### src/rtl/mod_inv_seq_if.sv
// Modular-multiplier request bus between the inverse sequencer and the multiplier.
// The master issues operand pairs and the slave returns results a fixed latency later.
interface mod_inv_seq_if #(
    parameter int P_WIDTH = 64
);
    logic               mul_vld_out;
    logic [P_WIDTH-1:0] mul_a_out;
    logic [P_WIDTH-1:0] mul_b_out;
    logic [P_WIDTH-1:0] mul_res_in;

    modport master (
        output mul_vld_out,
        output mul_a_out,
        output mul_b_out,
        input  mul_res_in
    );

    modport slave (
        input  mul_vld_out,
        input  mul_a_out,
        input  mul_b_out,
        output mul_res_in
    );
endinterface

### src/rtl/mod_inv_seq.sv
// Modular inverse sequencer: A^(N-2) mod N by left-to-right square-and-multiply,
// driving an external fixed-latency pipelined modular multiplier.
module mod_inv_seq #(
    parameter int P_WIDTH = 64,
    parameter int MUL_LAT = 4
) (
    input  logic               clk,
    input  logic               rst_n,
    input  logic               start_in,
    input  logic [P_WIDTH-1:0] a_in,
    input  logic [P_WIDTH-1:0] n_in,
    output logic               busy_out,
    output logic               done_out,
    output logic [P_WIDTH-1:0] inv_out,
    output logic               err_out,
    mod_inv_seq_if.master      mul
);

    localparam int IW = $clog2(P_WIDTH);
    localparam int CW = (MUL_LAT > 1) ? $clog2(MUL_LAT) : 1;

    typedef enum logic [2:0] {
        IDLE,
        ISSUE_SQ,
        WAIT_SQ,
        ISSUE_MUL,
        WAIT_MUL,
        FIN
    } state_t;

    state_t             state_q, state_d;
    logic [P_WIDTH-1:0] a_q, a_d;
    logic [P_WIDTH-1:0] e_q, e_d;
    logic [P_WIDTH-1:0] r_q, r_d;
    logic [IW-1:0]      idx_q, idx_d;
    logic [CW-1:0]      cnt_q, cnt_d;
    logic               err_q, err_d;
    logic               busy_q, busy_d;
    logic               done_q, done_d;
    logic [P_WIDTH-1:0] inv_q, inv_d;
    logic               erro_q, erro_d;
    logic               vld_q, vld_d;
    logic [P_WIDTH-1:0] ma_q, ma_d;
    logic [P_WIDTH-1:0] mb_q, mb_d;
    logic               last;

    assign last = (cnt_q == CW'(MUL_LAT - 1));

    always_comb begin
        state_d = state_q;
        a_d     = a_q;
        e_d     = e_q;
        r_d     = r_q;
        idx_d   = idx_q;
        cnt_d   = cnt_q;
        err_d   = err_q;
        busy_d  = busy_q;
        done_d  = 1'b0;
        inv_d   = inv_q;
        erro_d  = erro_q;
        vld_d   = 1'b0;
        ma_d    = ma_q;
        mb_d    = mb_q;

        unique case (state_q)
            IDLE: begin
                if (start_in) begin
                    a_d    = a_in;
                    e_d    = n_in - P_WIDTH'(2);
                    r_d    = P_WIDTH'(1);
                    idx_d  = IW'(P_WIDTH - 1);
                    busy_d = 1'b1;
                    err_d  = (a_in == '0) || (n_in < P_WIDTH'(3));
                    state_d = err_d ? FIN : ISSUE_SQ;
                end
            end
            ISSUE_SQ: begin
                cnt_d   = '0;
                state_d = WAIT_SQ;
            end
            WAIT_SQ: begin
                if (last) begin
                    r_d = mul.mul_res_in;
                    if (e_q[idx_q]) begin
                        state_d = ISSUE_MUL;
                    end else if (idx_q == '0) begin
                        state_d = FIN;
                    end else begin
                        idx_d   = idx_q - IW'(1);
                        state_d = ISSUE_SQ;
                    end
                end else begin
                    cnt_d = cnt_q + CW'(1);
                end
            end
            ISSUE_MUL: begin
                cnt_d   = '0;
                state_d = WAIT_MUL;
            end
            WAIT_MUL: begin
                if (last) begin
                    r_d = mul.mul_res_in;
                    if (idx_q == '0) begin
                        state_d = FIN;
                    end else begin
                        idx_d   = idx_q - IW'(1);
                        state_d = ISSUE_SQ;
                    end
                end else begin
                    cnt_d = cnt_q + CW'(1);
                end
            end
            FIN: begin
                busy_d  = 1'b0;
                state_d = IDLE;
            end
            default: state_d = IDLE;
        endcase

        // Outputs are registered: decode the state being entered.
        if (state_d == FIN) begin
            done_d = 1'b1;
            inv_d  = err_d ? '0 : r_d;
            erro_d = err_d;
        end
        if (state_d == ISSUE_SQ) begin
            vld_d = 1'b1;
            ma_d  = r_d;
            mb_d  = r_d;
        end else if (state_d == ISSUE_MUL) begin
            vld_d = 1'b1;
            ma_d  = r_d;
            mb_d  = a_q;
        end
    end

    always_ff @(posedge clk or negedge rst_n) begin
        if (!rst_n) begin
            state_q <= IDLE;
            a_q     <= '0;
            e_q     <= '0;
            r_q     <= '0;
            idx_q   <= '0;
            cnt_q   <= '0;
            err_q   <= 1'b0;
            busy_q  <= 1'b0;
            done_q  <= 1'b0;
            inv_q   <= '0;
            erro_q  <= 1'b0;
            vld_q   <= 1'b0;
            ma_q    <= '0;
            mb_q    <= '0;
        end else begin
            state_q <= state_d;
            a_q     <= a_d;
            e_q     <= e_d;
            r_q     <= r_d;
            idx_q   <= idx_d;
            cnt_q   <= cnt_d;
            err_q   <= err_d;
            busy_q  <= busy_d;
            done_q  <= done_d;
            inv_q   <= inv_d;
            erro_q  <= erro_d;
            vld_q   <= vld_d;
            ma_q    <= ma_d;
            mb_q    <= mb_d;
        end
    end

    assign busy_out        = busy_q;
    assign done_out        = done_q;
    assign inv_out         = inv_q;
    assign err_out         = erro_q;
    assign mul.mul_vld_out = vld_q;
    assign mul.mul_a_out   = ma_q;
    assign mul.mul_b_out   = mb_q;

endmodule

### src/flat_wrapper.sv
// flat-port wrapper written by rule: the top's interface ports become plain ports
module mod_inv_seq_flat 
#(
    parameter int P_WIDTH = 64,
    parameter int MUL_LAT = 4
)
  (clk, rst_n, start_in, a_in, n_in, busy_out, done_out, inv_out, err_out, mul_mul_vld_out, mul_mul_a_out, mul_mul_b_out, mul_mul_res_in);
  mod_inv_seq_if #(.P_WIDTH(P_WIDTH)) mul_i ();
  input  logic clk;
  input  logic rst_n;
  input  logic start_in;
  input  logic [P_WIDTH-1:0] a_in;
  input  logic [P_WIDTH-1:0] n_in;
  output logic busy_out;
  output logic done_out;
  output logic [P_WIDTH-1:0] inv_out;
  output logic err_out;
  output wire logic [$bits(mul_i.mul_vld_out)-1:0] mul_mul_vld_out;
  output wire logic [$bits(mul_i.mul_a_out)-1:0] mul_mul_a_out;
  output wire logic [$bits(mul_i.mul_b_out)-1:0] mul_mul_b_out;
  input wire logic [$bits(mul_i.mul_res_in)-1:0] mul_mul_res_in;
  assign mul_mul_vld_out = mul_i.mul_vld_out;
  assign mul_mul_a_out = mul_i.mul_a_out;
  assign mul_mul_b_out = mul_i.mul_b_out;
  assign mul_i.mul_res_in = mul_mul_res_in;
  mod_inv_seq #(.P_WIDTH(P_WIDTH), .MUL_LAT(MUL_LAT)) u_core (.clk(clk), .rst_n(rst_n), .start_in(start_in), .a_in(a_in), .n_in(n_in), .busy_out(busy_out), .done_out(done_out), .inv_out(inv_out), .err_out(err_out), .mul(mul_i));
endmodule
### config.mk
export PLATFORM = asap7
export DESIGN_NAME = mod_inv_seq_flat
export DESIGN_NICKNAME = d
export VERILOG_FILES = /design/src/rtl/mod_inv_seq_if.sv /design/src/rtl/mod_inv_seq.sv /design/src/flat_wrapper.sv
export SDC_FILE = /design/constraint.sdc
export NUM_CORES = 1
export LEC_CHECK = 0
export BUFFER_PORTS_ARGS = -buffer_cell BUFx2_ASAP7_75t_R
export CAP_MARGIN = 20
export CORE_AREA = 1 1 23 23.2
export CORNER = WC
export DETAILED_ROUTE_END_ITERATION = 16
export DIE_AREA = 0 0 24 24.2
export GPL_ROUTABILITY_DRIVEN = 0
export PLACE_DENSITY = 0.82
export SYNTH_ARGS = -nofsm -noshare
export SYNTH_HDL_FRONTEND = slang
export SYNTH_SLANG_ARGS = --single-unit
### constraint.sdc
# times in ps, capacitances in fF
create_clock -name clk -period 900 [get_ports clk]
set_clock_uncertainty 15 [all_clocks]
set_input_delay 225 -clock clk [delete_from_list [all_inputs] [get_ports clk]]
set_output_delay 225 -clock clk [all_outputs]
set_load 5 [all_outputs]
# After elaboration in Yosys (flattened, before gate mapping)

Index checks and enable logic that the tools add are counted.

Input port bits: 195
Register bits: 400

Add/sub/neg operators: 3
$lt $le $gt $ge: 2
Reductions and logical operators: 14
Eq/ne operators: 14
Mux-type cells: 32

Operators with widths:

| operator                | count |
|---|---|
| $mux W64                | 7 |
| $pmux W64 S2            | 1 |
| $logic_not A64 Y1       | 1 |
| $lt A64 B2 Y1 const B   | 1 |
| $sub A64 B2 Y64 const B | 1 |
| $mux W6                 | 5 |
| $mux W3                 | 6 |
| $pmux W6 S3             | 1 |
| $pmux W3 S5             | 1 |
| $eq A3 B2 Y1 const B    | 3 |
| $eq A3 B3 Y1 const B    | 3 |
| $lt A6 B7 Y1 const B    | 1 |
| $mux W1                 | 7 |
| $bmux W1 S6             | 1 |
| $eq A3 B1 Y1 const B    | 2 |
| $logic_not A6 Y1        | 1 |
| $ne A2 B2 Y1 const B    | 3 |
| $reduce_and A2 Y1       | 3 |
| $reduce_bool A2 Y1      | 3 |
| $sub A6 B1 Y6 const B   | 1 |
| $reduce_and A5 Y1       | 1 |
| $ne A2 B1 Y1 const B    | 2 |
| $pmux W2 S2             | 1 |
| $reduce_or A2 Y1        | 2 |
| 7 further kinds         | 7 |

# Longest topological paths before layout

Gate-level depths: netlist (run 1).

Word-level depth: 8
Depth in mapped cells: 14

# Worst setup path before layout (run 1)

Ideal clock, no wire load.

Path kind: input to register
Start point: input port n_in[10]
End point: register u_core.inv_q[15] (netlist: u_core.inv_out[15])
Arrival: 767.6 ps
Path buffers: 2
Setup time: 38.5 ps
Path slack: 78.9 ps
Data required time: 846.5 ps
Stages: 11
Path through: OR4x1 -> OR5x1 -> OR5x1 -> OR4x1 -> OAI22x1 -> AOI21x1 -> AND2x2 -> BUFx3 -> BUFx2 -> OR5x1 -> OAI21x1

Word-level cells in the longest chain between the ends: 6
Elaborated cells on any way between the ends: 9

RTL lines:

| element                | line               | source |
|---|---|---|
| start, declared        | flat_wrapper.sv:13 | `input logic [P_WIDTH-1:0] n_in;` |
| $lt A64 B2 Y1 (*)      | mod_inv_seq.sv:73  | `err_d = (a_in == '0) \|\| (n_in < P_WIDTH'(3));` |
| $logic_or A1 B1 Y1 (*) | mod_inv_seq.sv:73  |  |
| $mux W3                | mod_inv_seq.sv:74  | `state_d = err_d ? FIN : ISSUE_SQ;` |
| $mux W3                | mod_inv_seq.sv:67  | `if (start_in) begin` |
| $pmux W3 S5            | mod_inv_seq.sv:65  | `unique case (state_q)` |
| $eq A3 B3 Y1           | mod_inv_seq.sv:121 | `if (state_d == FIN) begin` |
| end signal, assigned   | mod_inv_seq.sv:163 | `inv_q <= inv_d;` |
| end, declared          | mod_inv_seq.sv:40  | `logic [P_WIDTH-1:0] inv_q, inv_d;` |

Mark *: on every way between the ends. The rest lies on a longest branch, timed or not.
A chain may end at the register's enable or synchronous reset.

# Final worst setup path (run 1)

Start point: register u_core.idx_q[0]
End point: register u_core.idx_q[1]

Word-level cells in the longest chain between the ends: 5
Elaborated cells on any way between the ends: 11

RTL lines:

| element                                                  | line                                  | source |
|---|---|---|
| start, declared                                          | mod_inv_seq.sv:35                     | `logic [IW-1:0] idx_q, idx_d;` |
| start signal, assigned                                   | mod_inv_seq.sv:158                    | `idx_q <= idx_d;` |
| $sub A6 B1 Y6 / $logic_not A6 Y1 (equally long branches) | --                                    |  |
| $mux W6                                                  | mod_inv_seq.sv:86, mod_inv_seq.sv:103 |  |
| $mux W6                                                  | mod_inv_seq.sv:84                     | `if (e_q[idx_q]) begin` |
| $mux W6                                                  | mod_inv_seq.sv:82                     | `if (last) begin` |
| $pmux W6 S3                                              | mod_inv_seq.sv:65                     |  |

Parallel ways exist; a longest one is shown, timed or not. The select of a mux whose other input is x is not followed.

==> flow_metrics.tcl, run 1 <==
set metrics [dict create \
    status "finished clean" \
    clock_sinks 362 \
    dr.pass1.iters 4 \
    cts_setup_buffers 0 \
    max_cap_violations 0 \
    yosys_most_used_dff "DFFASRHQNx1" \
    multi_input_area_um2 110 \
    end_kind "register" \
    hold_violations 0 \
    worstMarginPinSlew_ps 305 \
    power_density_mw_per_mm2 1970 \
    leakage_nw 3360 \
    cts_made_buffers 21 \
    cts-resized-gates 0 \
    worstRegToRegCells 11 \
    cts_max_level 1 \
    design.die.area_um2 581 \
    core_um2 479 \
    path_clk_slew_ps 25 \
    arrival_ps 917 \
    nets 2768 \
    slew_violations 0 \
    grt_overflow 0 \
    max-slew-margin-rel_pct 4.73 \
    yosys_warnings 1 \
    r2r_start "u_core.idx_q[0]" \
    yosys.area.top_type "DFFASRHQNx1" \
    slowest_stage "BUFx3" \
    die_h_um 24.2 \
    clock_path_buffers 3 \
    reg2reg_slack_ps 61 \
    drt-initial-drc-count 587 \
    cts_hold_buf 0 \
    rows 81 \
    fillers 2378 \
    cts_tree "done" \
    synth.most_common_cell "DFFASRHQNx1" \
    area_growth_pct 18.7 \
    period_needed_ps 839 \
    synth-seq-cells 362 \
    insertion_delay_ps 132 \
    vias 20900 \
    grt_max_degree 105 \
    synth_area_um2 273 \
    grt_pass1_vias 18600 \
    path_cells "BUFx6f, NAND2x1, OA211x2, OR3x1, AO33x2, OA221x2, AO221x1, NAND2x2, BUFx3, AND4x1, OA22x2" \
    avgSynthCellArea_um2 0.143 \
    setup_viol 0 \
    ir_worst_vdd_mv 2.48 \
    viasPerCell 7.62 \
    hpwl_um 5180 \
    r2r-end "u_core.idx_q[1]" \
    cts-root-buf "BUFx8" \
    worstSetupPathType "register to register" \
    ant_nets 0 \
    wl_m2_um 2180 \
    die_w_um 24 \
    timing.final.crit_share_pct 93.2 \
    grt_usage_pct 13.6 \
    syn_inst 1900 \
    wl_m3_um 3230 \
    crit_end "u_core.idx_q[1]" \
    cp_max_fo 68 \
    io_buffers 390 \
    grt_pass1_wl_um 10300 \
    yosysTopAreaCellShare_pct 50.3 \
    cp-startpoint "u_core.idx_q[0]" \
    start_util_pct 56.9 \
    fin_tns_setup_ps 0 \
    diodes 0 \
    synthDistinctLibCells 39 \
    hold_start "u_core.inv_out[50]" \
    cp.required_ps 978 \
    synth_seq_area_share_pct 50.3 \
    hp-class "register to register" \
    grt_setup_unrepaired "no" \
    startpoint_type "register" \
    clock.fmax_mhz 1190 \
    ios 391 \
    worst_path_largest_cell_delay_ps 133 \
    wl_um 6750 \
    drive_gt1_share_pct 25.8 \
    ys_async_sr_fraction_pct 100 \
    wl_m4_um 1020 \
    avgRoutedWirePerCell_um 2.46 \
    netlist_top_cells_area "DFFASRHQNx1 50%, AO21x1 6.2%, INVx1 5.2%, NAND2x1 4.0%, OAI21x1 3.7%" \
    seq_area_um2 137 \
    synth_commonest_cells "362 x DFFASRHQNx1, 322 x INVx1, 192 x AO21x1" \
    drc 0 \
    hold_ws_ps 67.4 \
]
==> cells in the final DEF, fill, tap and decap left out, types with 16 or more instances in the layout <==
cell type	instances
OR3x1	62
XNOR2x2	26
NOR2x1	93
OA211x2	20
AND5x1	38
NAND2x1	126
AO221x1	40
OAI22x1	27
BUFx6f	16
AOI21x1	34
TIEHIx1	362
AND2x2	51
OR4x1	28
AO21x1	191
INVx1	321
DFFASRHQNx1	362
OR5x1	81
BUFx16f	18
AND3x1	53
BUFx2	405
OAI21x1	86
OA21x2	69
==> worst max-delay path, delay by kind of cell (launching register included) <==
family	cells	cell delay, ps
buf+inv	2	197
compound gates	5	268
flops	1	95
simple gates	4	199
==> per-stage QoR <==
stage / area (um^2) / total power [mW] / instances / setup slack [ps] / utilization [%]
finish: 324 / 0.637 / 2747 / 61.4 / 67.5
global placement: 315 / 0.374 / 2712 / 13.9 / 65.8
global route: 324 / 0.652 / 2747 / 50.0 / 67.5
floorplan: 288 / 0.344 / 2261 / 78.9 / -
CTS: 324 / 0.637 / 2747 / 74.9 / 67.5
detailed placement: 315 / 0.375 / 2712 / 6.99 / 65.8
==> layout make-up <==
type | instances | share of cell area, %
Clock buffer | 28 | 2.32
Clock inverter | 7 | 0.252
Inverter | 324 | 4.42
Multi-Input combinational cell | 1066 | 33.9
Sequential cell | 362 | 42.4
Tap cell | 162 | 1.46
Tie cell | 362 | 4.89
Timing Repair Buffer | 436 | 10.3
==> worst min path at each step <==
stage / cells past startpoint / end / slack, ps
2_1_floorplan: 1 / u_core.inv_out[0] / 64
3_3_place_gp: 1 / u_core.inv_out[3] / 67
3_5_place_dp: 1 / u_core.inv_out[50] / 68
4_1_cts: 1 / u_core.inv_out[50] / 68
5_1_grt: 1 / u_core.inv_out[50] / 70
6_report: 1 / u_core.inv_out[50] / 67
==> sequential cells by signal, indices dropped and copies added, names as in the netlist, 2 cells and up <==
signal and count:
u_core.state_q 3, u_core.inv_out 64, u_core.r_q 26, u_core.a_q 64
u_core.e_q 64, u_core.idx_q 6, u_core.mul.mul_b_out 64, u_core.cnt_q 2
u_core.mul.mul_a_out 64
==> kinds of logic after synthesis <==
family | Yosys count | share of synthesized area [%]
and+or+nand+nor | 553 | 19.2
xor gates and xnor gates | 30 | 1.77
DFF | 362 | 50.3
buffers and inverters | 471 | 9.36
AOI/OAI and AO/OA | 483 | 19.3
other | 1 | 0.0160
==> routing by layer <==
layer | global-route usage [%] | vias to the layer above | part of all wire (%)
M7 | 0 | - | 0
M6 | 0 | 0 | 0
M5 | 3.95 | 0 | 4.9
M4 | 3.46 | 283 | 15
M3 | 27.0 | 2040 | 48
M2 | 32.9 | 11200 | 32
M1 | - | 7392 | -
==> power by group <==
group / leakage, nW / switching, mW / internal (mW) / total, mW
Clock: 170 / 0.128 / 0.140 / 0.268
Combinational: 2190 / 0.0401 / 0.0219 / 0.0642
Sequential: 1000 / 0.00135 / 0.302 / 0.305
Note: power is estimated with default switching activity, not from simulation.
==> run 2: changes to the inputs <==
--- a/config.mk
+++ b/config.mk
@@ -7,10 +7,10 @@
 export LEC_CHECK = 0
 export BUFFER_PORTS_ARGS = -buffer_cell BUFx2_ASAP7_75t_R
 export CAP_MARGIN = 20
-export CORE_AREA = 1 1 23 23.2
+export CORE_AREA = 1 1 25.6 20.9
 export CORNER = WC
 export DETAILED_ROUTE_END_ITERATION = 16
-export DIE_AREA = 0 0 24 24.2
+export DIE_AREA = 0 0 26.6 21.9
 export GPL_ROUTABILITY_DRIVEN = 0
 export PLACE_DENSITY = 0.82
 export SYNTH_ARGS = -nofsm -noshare
==> run 2 against run 1 <==
Net effect: clock power rose by 4%; first-iteration DRC count increased by 26%; clock-buffer cell count increased by 1; register-to-register slack gained 30 ps; die area grew 0.30%; sequential share of layout area decreased by 0.13 points; final area up 0.30%; final cell count is 0.11% lower; worst setup slack better by 30 ps.
==> flow_metrics.tcl, run 2 (synthesized netlist as in run 1, its figures left out) <==
set metrics [dict create \
    internal-power_mw 0.470 \
    avgRoutedWirePerCell_um 2.50 \
    grt_usage_pct 13.8 \
    design.die.area_um2 583 \
    insertion_delay_ps 133 \
    worst_path_largest_cell_delay_ps 96 \
    hpwl_um 5210 \
    vias 21100 \
    ant_nets 0 \
    final_cell_mix "411 x BUFx2, 362 x DFFASRHQNx1, 362 x TIEHIx1, 321 x INVx1, 191 x AO21x1" \
    diodes 0 \
    grt_pass1_vias 18800 \
    drt-initial-drc-count 740 \
    grt_pass1_wl_um 10400 \
    drc 0 \
    ios 391 \
    swShare_pct 26.9 \
    cts_max_level 1 \
    r2r_start "u_core.idx_q[0]" \
    place_ws_ps 7.46 \
    worstMarginPinSlew_ps 317 \
    clock.fmax_mhz 1240 \
    wl_m4_um 1100 \
    power_density_mw_per_mm2 1990 \
    power.share.combinational_pct 9.9 \
    end_kind "register" \
    fin_tns_setup_ps 0 \
    status "finished clean" \
    cts_made_buffers 21 \
    p_clk_share_pct 43.1 \
    area_growth_pct 19.1 \
    startpoint_type "register" \
    cp_max_fo 53 \
    path_clk_slew_ps 25 \
    start_util_pct 56.3 \
    timing.final.crit_share_pct 89.9 \
    slowest_stage "DFFASRHQNx1" \
    period_needed_ps 809 \
    critPathBufInv 3 \
    core_um2 484 \
    io_buffers 390 \
    cp-startpoint "u_core.idx_q[0]" \
    p_sw_mw 0.174 \
    setup_slack_ps 91.2 \
    cts_hold_buf 0 \
    clock_sinks 362 \
    grt_max_degree 99 \
    worstSetupPathType "register to register" \
    cp.required_ps 975 \
    cts_setup_buffers 0 \
    hold_violations 0 \
    hold_start "u_core.inv_out[63]" \
    wl_um 6870 \
    grt_setup_unrepaired "no" \
    max-slew-margin-rel_pct 0.819 \
    nets 2778 \
    slew_violations 0 \
    arrival_ps 884 \
    wl_m3_um 3210 \
    die_h_um 21.9 \
    rows 73 \
    pwr-share-seq_pct 47.1 \
    path_cells "BUFx6f, NAND2x1, OA211x2, OR3x1, AO33x2, OA221x2, AO221x1, NAND2x2, INVx5, BUFx3, OR5x1, OAI21x1" \
    postPlaceCellArea_um2 316 \
    final_area_um2 325 \
    dr.pass1.iters 4 \
    drive_gt1_share_pct 26.2 \
    max_cap_violations 0 \
    clock_path_buffers 3 \
    ir_worst_vdd_mv 1.13 \
    die_w_um 26.6 \
    cts-root-buf "BUFx8" \
    viasPerCell 7.68 \
    wl_m2_um 2240 \
    cts-resized-gates 0 \
    leakage_nw 3400 \
    hp-class "register to register" \
    setup_viol 0 \
    final_common_cell "BUFx2" \
    grt_overflow 0 \
    cpLargestDelayFamily "compound AO/OA/AOI/OAI gates" \
    cts_tree "done" \
]
-- run 2: cell types whose count changed in the layout (fill, tap and decap cells not counted) --
cell          before  now
BUFx10             3    5
BUFx2            405  411
BUFx3             10   11
BUFx5              5    6
BUFx6f            16   18
BUFx8              7    6
CKINVDCx5p33       1    0
CKINVDCx6p67       0    1
INVx3              4    3
INVx4              1    3
INVx5              2    3
INVx6              1    0
INVx8              0    1
-- run 2: routing by layer --
metal	share of wire, %	track usage [%]	up-vias
M1	-	-	7416
M2	33	34.0	11300
M3	47	26.8	2037
M4	16	4.10	305
M5	4.6	3.58	2
M6	0	0	0
M7	0	0	-
-- run 2: through the flow --
| stage | cells | power (mW) | util [%] | hold slack (ps) |
|---|---|---|---|---|
| 3_5_place_dp | 2706 | 0.375 | 65.2 | 67.8 |
| 6_report | 2744 | 0.648 | 67.0 | 66.9 |
| 5_1_grt | 2744 | 0.662 | 67.0 | 68.6 |
| 3_3_place_gp | 2706 | 0.374 | 65.2 | 66.8 |
| 4_1_cts | 2744 | 0.647 | 67.0 | 67.6 |
| 2_1_floorplan | 2261 | 0.344 | - | 64.1 |
-- run 2: power by group through the flow --
stage | clock network [mW] | registers (mW) | logic [mW]
floorplan | 0 | 0.311 | 0.0326
global placement | 0 | 0.311 | 0.0627
detailed placement | 0 | 0.312 | 0.0632
CTS | 0.278 | 0.305 | 0.0634
global route | 0.289 | 0.305 | 0.0675
finish | 0.279 | 0.305 | 0.0640
-- run 2: worst paths after layout --
kind	to	slack, ps	cells after the start
max reg2reg	u_core.inv_out[6]	91	12
max	u_core.inv_out[6]	91	12
max in group asynchronous	u_core.e_q[11]	498	2
min	u_core.inv_out[63]	67	1
min reg2reg	u_core.inv_out[63]	67	1
min in group asynchronous	u_core.mul.mul_a_out[58]	88	1
-- run 2: worst reg2reg max path, stage by stage, from the launching register on --
cell and delay [ps]:
DFFASRHQNx1 96, BUFx6f 69, NAND2x1 47, OA211x2 59
OR3x1 47, AO33x2 66, OA221x2 51, AO221x1 56
NAND2x2 49, INVx5 52, BUFx3 68, OR5x1 74
OAI21x1 17
-- run 2: final cells by class --
cell class | instances | area (um^2)
Tap cell | 146 | 4.26
Sequential cell | 362 | 137
Clock buffer | 29 | 7.74
Multi-Input combinational cell | 1066 | 110
Clock inverter | 9 | 1.08
Inverter | 324 | 14.3
Fill cell | 2412 | 160
Tie cell | 362 | 15.8
Timing Repair Buffer | 446 | 34.4
